--- src/rtl/skeleton_ram_capture_pkg.sv ---
// Shared types and constants for the RAM/LUT skeleton capture block.
package skeleton_ram_capture_pkg;

  typedef enum logic [2:0] {
    StIdle,
    StArm,
    StStep,
    StWait,
    StSample,
    StFin
  } state_e;

  // Skeleton header layout, MSB first: TYPE[25:22] ADR_A[21:16] ADR_B[15:10] BW_A[9:5] BW_B[4:0].
  typedef struct packed {
    logic [3:0] head_type;
    logic [5:0] adr_a;
    logic [5:0] adr_b;
    logic [4:0] bw_a;
    logic [4:0] bw_b;
  } head_t;

  localparam logic [3:0] HeadTypeRam = 4'd3;

  function automatic logic [3:0] head_type_of(input head_t head);
    return head.head_type;
  endfunction

endpackage

--- src/rtl/skeleton_ram_capture_if.sv ---
// Link between the capture block (master) and one RAM/LUT skeleton instance (slave).
interface skeleton_ram_capture_if #(
  parameter int unsigned BitwidthSys  = 16,
  parameter int unsigned BitwidthHead = 32
);

  logic                    skel_en;
  logic                    skel_trgg;
  logic [BitwidthSys-1:0]  skel_data_in;
  logic [BitwidthHead-7:0] skel_head_in;
  logic                    skel_rdy;

  modport master (
    output skel_en,
    output skel_trgg,
    input  skel_data_in,
    input  skel_head_in,
    input  skel_rdy
  );

  modport slave (
    input  skel_en,
    input  skel_trgg,
    output skel_data_in,
    output skel_head_in,
    output skel_rdy
  );

endinterface

--- src/rtl/skeleton_ram_capture_buffer_ram.sv ---
// Simple dual-port capture RAM: synchronous write, registered read with 1-cycle latency.
module skeleton_ram_capture_buffer_ram #(
  parameter int unsigned BitwidthSys = 16,
  parameter int unsigned DepthLog2   = 8
) (
  input  logic                   clk_i,
  input  logic                   we_i,
  input  logic [DepthLog2-1:0]   waddr_i,
  input  logic [BitwidthSys-1:0] wdata_i,
  input  logic                   re_i,
  input  logic [DepthLog2-1:0]   raddr_i,
  output logic [BitwidthSys-1:0] rdata_o
);

  logic [BitwidthSys-1:0] mem_q [2**DepthLog2];
  logic [BitwidthSys-1:0] rdata_q;

  always_ff @(posedge clk_i) begin
    if (we_i) begin
      mem_q[waddr_i] <= wdata_i;
    end
    if (re_i) begin
      rdata_q <= mem_q[raddr_i];
    end
  end

  assign rdata_o = rdata_q;

endmodule

--- src/rtl/skeleton_ram_capture.sv ---
// Host-side reader for the RAM/LUT skeleton: steps the LUT, captures each word into a local
// buffer, then serves the captured words and the latched header to the host.
module skeleton_ram_capture
  import skeleton_ram_capture_pkg::*;
#(
  parameter int unsigned BitwidthSys  = 16,
  parameter int unsigned BitwidthHead = 32,
  parameter int unsigned DepthLog2    = 8,
  parameter int unsigned SkelLatency  = 1,
  parameter logic [3:0]  HeadType     = HeadTypeRam
) (
  input  logic                    clk_sys,
  input  logic                    rst,
  skeleton_ram_capture_if.master  skel,
  input  logic                    start,
  input  logic                    rd_req,
  output logic [BitwidthSys-1:0]  rd_data,
  output logic                    rd_valid,
  output logic [BitwidthHead-7:0] head_out,
  output logic [DepthLog2:0]      count,
  output logic                    busy,
  output logic                    done,
  output logic                    overflow,
  output logic                    err_head
);

  localparam logic [DepthLog2:0] CountFull = {1'b1, {DepthLog2{1'b0}}};
  localparam logic [DepthLog2:0] CountOne  = (DepthLog2+1)'(1);
  localparam logic [3:0]         LatLoad   = 4'(SkelLatency);

  state_e                  state_q, state_d;
  logic [3:0]              lat_cnt_q, lat_cnt_d;
  logic [DepthLog2:0]      count_q, count_d;
  logic [DepthLog2:0]      rd_ptr_q, rd_ptr_d;
  logic [BitwidthHead-7:0] head_q, head_d;
  logic                    skel_en_q, skel_en_d;
  logic                    done_q, done_d;
  logic                    overflow_q, overflow_d;
  logic                    err_head_q, err_head_d;
  logic                    rd_valid_q, rd_valid_d;
  logic                    rd_zero_q, rd_zero_d;
  logic                    ram_we;
  logic [BitwidthSys-1:0]  ram_rdata;

  assign busy = state_q inside {StArm, StStep, StWait, StSample};

  always_comb begin
    state_d    = state_q;
    lat_cnt_d  = lat_cnt_q;
    count_d    = count_q;
    rd_ptr_d   = rd_ptr_q;
    head_d     = head_q;
    skel_en_d  = skel_en_q;
    done_d     = done_q;
    overflow_d = overflow_q;
    err_head_d = err_head_q;
    rd_valid_d = 1'b0;
    rd_zero_d  = 1'b0;
    ram_we     = 1'b0;

    // Reads past the captured words, or during a run, return a valid zero word.
    if (rd_req) begin
      rd_valid_d = 1'b1;
      if (busy || (rd_ptr_q >= count_q)) begin
        rd_zero_d = 1'b1;
      end else begin
        rd_ptr_d = rd_ptr_q + CountOne;
      end
    end

    unique case (state_q)
      StIdle: begin
        if (start) begin
          head_d     = skel.skel_head_in;
          count_d    = '0;
          rd_ptr_d   = '0;
          overflow_d = 1'b0;
          err_head_d = 1'b0;
          done_d     = 1'b0;
          if (head_type_of(head_t'(skel.skel_head_in)) != HeadType) begin
            err_head_d = 1'b1;
            done_d     = 1'b1;
          end else begin
            state_d = StArm;
          end
        end
      end
      StArm: begin
        skel_en_d = 1'b1;
        state_d   = StStep;
      end
      StStep: begin
        lat_cnt_d = LatLoad;
        state_d   = StWait;
      end
      StWait: begin
        lat_cnt_d = lat_cnt_q - 4'd1;
        if (lat_cnt_q <= 4'd1) begin
          state_d = StSample;
        end
      end
      StSample: begin
        ram_we = 1'b1;
        if (count_q != CountFull) begin
          count_d = count_q + CountOne;
        end
        // RDY takes priority over a simultaneous buffer-full.
        if (skel.skel_rdy) begin
          state_d = StFin;
        end else if (count_d == CountFull) begin
          overflow_d = 1'b1;
          state_d    = StFin;
        end else begin
          state_d = StStep;
        end
      end
      StFin: begin
        skel_en_d = 1'b0;
        done_d    = 1'b1;
        state_d   = StIdle;
      end
      default: state_d = StIdle;
    endcase
  end

  always_ff @(posedge clk_sys or posedge rst) begin
    if (rst) begin
      state_q    <= StIdle;
      lat_cnt_q  <= '0;
      count_q    <= '0;
      rd_ptr_q   <= '0;
      head_q     <= '0;
      skel_en_q  <= 1'b0;
      done_q     <= 1'b0;
      overflow_q <= 1'b0;
      err_head_q <= 1'b0;
      rd_valid_q <= 1'b0;
      rd_zero_q  <= 1'b0;
    end else begin
      state_q    <= state_d;
      lat_cnt_q  <= lat_cnt_d;
      count_q    <= count_d;
      rd_ptr_q   <= rd_ptr_d;
      head_q     <= head_d;
      skel_en_q  <= skel_en_d;
      done_q     <= done_d;
      overflow_q <= overflow_d;
      err_head_q <= err_head_d;
      rd_valid_q <= rd_valid_d;
      rd_zero_q  <= rd_zero_d;
    end
  end

  skeleton_ram_capture_buffer_ram #(
    .BitwidthSys(BitwidthSys),
    .DepthLog2  (DepthLog2)
  ) u_buffer (
    .clk_i  (clk_sys),
    .we_i   (ram_we),
    .waddr_i(count_q[DepthLog2-1:0]),
    .wdata_i(skel.skel_data_in),
    .re_i   (rd_req),
    .raddr_i(rd_ptr_q[DepthLog2-1:0]),
    .rdata_o(ram_rdata)
  );

  assign skel.skel_en   = skel_en_q;
  assign skel.skel_trgg = (state_q == StStep);
  assign rd_data        = (rd_valid_q && !rd_zero_q) ? ram_rdata : '0;
  assign rd_valid       = rd_valid_q;
  assign head_out       = head_q;
  assign count          = count_q;
  assign done           = done_q;
  assign overflow       = overflow_q;
  assign err_head       = err_head_q;

endmodule

--- src/flat_wrapper.sv ---
// flat-port wrapper written by rule: the top's interface ports become plain ports
module skeleton_ram_capture_flat import skeleton_ram_capture_pkg::*;
#(
  parameter int unsigned BitwidthSys  = 16,
  parameter int unsigned BitwidthHead = 32,
  parameter int unsigned DepthLog2    = 8,
  parameter int unsigned SkelLatency  = 1,
  parameter logic [3:0]  HeadType     = HeadTypeRam
)
  (clk_sys, rst, start, rd_req, rd_data, rd_valid, head_out, count, busy, done, overflow, err_head, skel_skel_en, skel_skel_trgg, skel_skel_data_in, skel_skel_head_in, skel_skel_rdy);
  skeleton_ram_capture_if #(.BitwidthSys(BitwidthSys), .BitwidthHead(BitwidthHead)) skel_i ();
  input  logic clk_sys;
  input  logic rst;
  input  logic start;
  input  logic rd_req;
  output logic [BitwidthSys-1:0] rd_data;
  output logic rd_valid;
  output logic [BitwidthHead-7:0] head_out;
  output logic [DepthLog2:0] count;
  output logic busy;
  output logic done;
  output logic overflow;
  output logic err_head;
  output wire logic [$bits(skel_i.skel_en)-1:0] skel_skel_en;
  output wire logic [$bits(skel_i.skel_trgg)-1:0] skel_skel_trgg;
  input wire logic [$bits(skel_i.skel_data_in)-1:0] skel_skel_data_in;
  input wire logic [$bits(skel_i.skel_head_in)-1:0] skel_skel_head_in;
  input wire logic [$bits(skel_i.skel_rdy)-1:0] skel_skel_rdy;
  assign skel_skel_en = skel_i.skel_en;
  assign skel_skel_trgg = skel_i.skel_trgg;
  assign skel_i.skel_data_in = skel_skel_data_in;
  assign skel_i.skel_head_in = skel_skel_head_in;
  assign skel_i.skel_rdy = skel_skel_rdy;
  skeleton_ram_capture #(.BitwidthSys(BitwidthSys), .BitwidthHead(BitwidthHead), .DepthLog2(DepthLog2), .SkelLatency(SkelLatency), .HeadType(HeadType)) u_core (.clk_sys(clk_sys), .rst(rst), .skel(skel_i), .start(start), .rd_req(rd_req), .rd_data(rd_data), .rd_valid(rd_valid), .head_out(head_out), .count(count), .busy(busy), .done(done), .overflow(overflow), .err_head(err_head));
endmodule
--- config.mk ---
export PLATFORM = ihp-sg13g2
export DESIGN_NAME = skeleton_ram_capture_flat
export DESIGN_NICKNAME = d
export VERILOG_FILES = /design/src/rtl/skeleton_ram_capture_pkg.sv /design/src/rtl/skeleton_ram_capture_if.sv /design/src/rtl/skeleton_ram_capture_buffer_ram.sv /design/src/rtl/skeleton_ram_capture.sv /design/src/flat_wrapper.sv
export SDC_FILE = /design/constraint.sdc
export NUM_CORES = 2
export LEC_CHECK = 0
export BUFFER_PORTS_ARGS = -buffer_cell sg13g2_buf_2
export CAP_MARGIN = 20
export CORE_ASPECT_RATIO = 1.75
export CORE_MARGIN = 35
export CORE_UTILIZATION = 40
export CTS_CLUSTER_SIZE = 8
export DETAILED_ROUTE_END_ITERATION = 8
export PLACE_DENSITY = 0.6
export SYNTH_ARGS = -nofsm -noshare
export SYNTH_HDL_FRONTEND = slang
export SYNTH_HIERARCHICAL = 1
export SYNTH_SLANG_ARGS = --single-unit
--- constraint.sdc ---
create_clock -name clk_sys -period 1.9 [get_ports clk_sys]
set_input_delay 0 -clock clk_sys [delete_from_list [all_inputs] [get_ports clk_sys]]
set_output_delay 0 -clock clk_sys [all_outputs]
set_load 0.02 [all_outputs]
==> flow_summary.ini <==
[outcome]
status = finished, violations left
failed_checks = max-fanout violations, negative setup slack

[clock_network]
clk_latency_ns = 0.59
htreeDepth = 7
path_clk_slew_ns = 0.03
cts_root_buf = buf_16
clkSinkCount = 4169
clockBufferDepth = 4
cts_buffers = 659
cts_tree = done

[sta]
holdWs_ns = 0.2831
setup_viol = 132
fmax_mhz = 371.4
drv_slew = 0
timing.final.ws_setup_ns = -0.7929
hold_viol = 0
finalCritPeriodShare_pct = 141.7
period_needed_ns = 2.693
relSlewSlack_pct = 71.24
drv_fanout = 9
tightest_slew_ns = 0.7210
rsz0062_at_grt = true
finClkSkew_ns = 0.04306

[logic_synthesis]
synth_compound_area_share_pct = 2.127
synth_area_leader_cell = dfrbpq_1
synthXorXnorAreaFrac_pct = 0.004015
synth_area_leaders = dfrbpq_1 (56%), mux2_1 (22%), mux4_1 (10%)
synthMuxAreaShare_pct = 32.15
syn_inst = 12962
synth.top_cells.by_count = mux2_1 (4342), dfrbpq_1 (4169), mux4_1 (983)
ys_types = 39
yosysWarnings = 5
synth_comb_area_leader = multiplexers
synthFlopType = dfrbpq_1
postSynthAreaPerCell_sq_um = 27.89
ys_ff_latch = 4169
synth_most_common_cell = mux2_1
yosysSeqAreaShare_pct = 56.49
yosysTopAreaCellShare_pct = 56.49
yosys.area_share.simple_pct = 2.755
synth_area_sq_um = 361600

[global_routing]
grt_pass1_vias = 131718
grt_overflow_total = 0
grt_max_degree = 17
track_usage_pct = 11.26
grt_pass1_wl_um = 1292000
antenna_found_initial = 44

[route]
top_layer = Metal5
wire_per_inst_um = 47.76
drtIter0Drc = 9094
ant_nets = 0
metal4_length_um = 59080
drt-total-wl_um = 952900
via_count = 127198
post-route-drc-count = 0
wirelength_metal2_um = 521400
dr.pass1.iters = 7
wl_metal3_um = 371100
vias_per_cell = 6.375

[setup_path]
path_class = flip-flop to flip-flop
arrival_ns = 3.14
cp-end-kind = flip-flop
start_kind = flip-flop
critPathMaxFanout = 7
cp.required_ns = 2.35

[layout]
layout-drive-gt1-share_pct = 15.45
final_area_sq_um = 456500
syn2layout_area_growth_pct = 26.27
final_nets = 19869

[power_and_ir_drop]
power_density_nw_per_um2 = 533.8
p_sw_share_pct = 19.38
p_sw_w = 0.04722
power_w = 0.2437
comb_power_share_pct = 13.7
peakVddDrop_v = 0.03038
power.share.sequential_pct = 49.9
cell_internal_pwr_w = 0.1964
leakage_nw = 31530
p_clk_share_pct = 36.4

[floorplan]
rows = 331
core-area_sq_um = 899000
taps = 0
fp.dieW_um = 788.7
die_y_um = 1328
num_io_pins = 105
dieArea_sq_um = 1047000
initial_core_util_pct = 40.22

[place]
placed_cell_area_sq_um = 414700
dp_slack_ns = -1.111
dp_hpwl_um = 747700
portBuffers = 104
gp_congestion = 0.5253

[run]
cap_violations = 0

[hold_path]
hp-class = flip-flop to flip-flop
-- path summary, 6_finish.rpt --
path | to | slack, ns | startpoint | depth (start not counted)
min reg2reg | u_core/skel.skel_en | 0.28 | u_core/skel.skel_en | 2
min | u_core/skel.skel_en | 0.28 | u_core/skel.skel_en | 2
max in group asynchronous | u_core/head_out[8] | 0.49 | rst | 7
max reg2reg | u_core/u_buffer/rdata_o[8] | -0.79 | u_core/rd_ptr_q[2] | 12
max | u_core/u_buffer/rdata_o[8] | -0.79 | u_core/rd_ptr_q[2] | 12
min in group asynchronous | u_core/rd_ptr_q[4] | 0.88 | rst | 5
-- per-stage QoR --
step	util, %	TNS, ns	std cells
2_1_floorplan	-	0	17073
3_3_place_gp	46.13	-98.65	18933
3_5_place_dp	46.13	-116.06	18936
4_1_cts	50.51	-9.888	19873
5_1_grt	50.77	-14.02	19943
6_report	50.78	-16.15	19953
-- power by group through the flow --
stage          logic [W]  registers (W)  clock network [W]
2_1_floorplan     0.0177          0.122                  0
3_3_place_gp      0.0319          0.122                  0
3_5_place_dp      0.0318          0.122                  0
4_1_cts           0.0330          0.121             0.0886
5_1_grt           0.0352          0.122             0.0918
6_report          0.0334          0.122             0.0887
-- registers in the layout, summed over array words and instances (netlist names) --
name,cells
u_core/count,9
u_core/done,1
u_core/err_head,1
u_core/head_out,26
u_core/lat_cnt_q,4
u_core/overflow,1
u_core/rd_ptr_q,9
u_core/rd_valid,1
u_core/rd_zero_q,1
u_core/skel.skel_en,1
u_core/state_q,3
u_core/u_buffer/mem_q,4096
u_core/u_buffer/rdata_o,16
-- per-layer routing --
metal	vias up	global-route usage, %
Metal1	61859	-
Metal2	61563	28.92
Metal3	3688	15.96
Metal4	88	1.386
Metal5	-	0.01371
-- cells in the final DEF (no fill, tap or decap), drive strengths merged, types with 36 or more instances in the layout --
cell type	n
mux4	983
nor3	55
o21ai	315
a221oi	126
nand2b	251
dlygate4sd3	126
nand3	94
a21o	36
inv	40
nand2	243
tiehi	4112
nor2	320
a21oi	123
buf	4258
a22oi	132
dfrbpq	4169
nand4	49
and2	79
mux2	4342
-- area by class of cell --
cell class / count / area, sq um
diodes: 13 / 70.76
clock buffers: 778 / 35290
clock inverters: 1 / 5.443
fillers: 46465 / 442500
inverters: 39 / 228.6
multi-input cells: 7235 / 134500
flip-flops and latches: 4169 / 204200
tie cells: 4112 / 29840
repair buffers: 3606 / 52320
-- repair_timing --
action | CTS | global route
resized for setup | 244 | 259
cloned | 0 | 0
setup buffers | 50 | 77
hold buffers | 116 | 10
endpoints found under the hold margin | 2279 | 33
pin swaps | 74 | 109
setup endpoints to repair | 1518 | 884
-- critical path, cell delays in order (launching register included) --
cell and delay [ns]:
dfrbpq_2 0.24, buf_1 0.10, buf_2 0.10, buf_8 0.10, buf_4 0.14, buf_1 0.20, mux4_1 0.28, mux2_1 0.15
a22oi_1 0.21, buf_2 0.16, nand4_1 0.41, nand4_1 0.35, nand3_1 0.12
-- cell families after synthesis --
kind of cell / after synthesis
buf+inv: 1557
flops: 4169
compound gates: 732
other cells: 1
mux: 5325
xor+xnor: 1
simple gates: 1177
No activity file was read; power rests on OpenSTA's default activity.
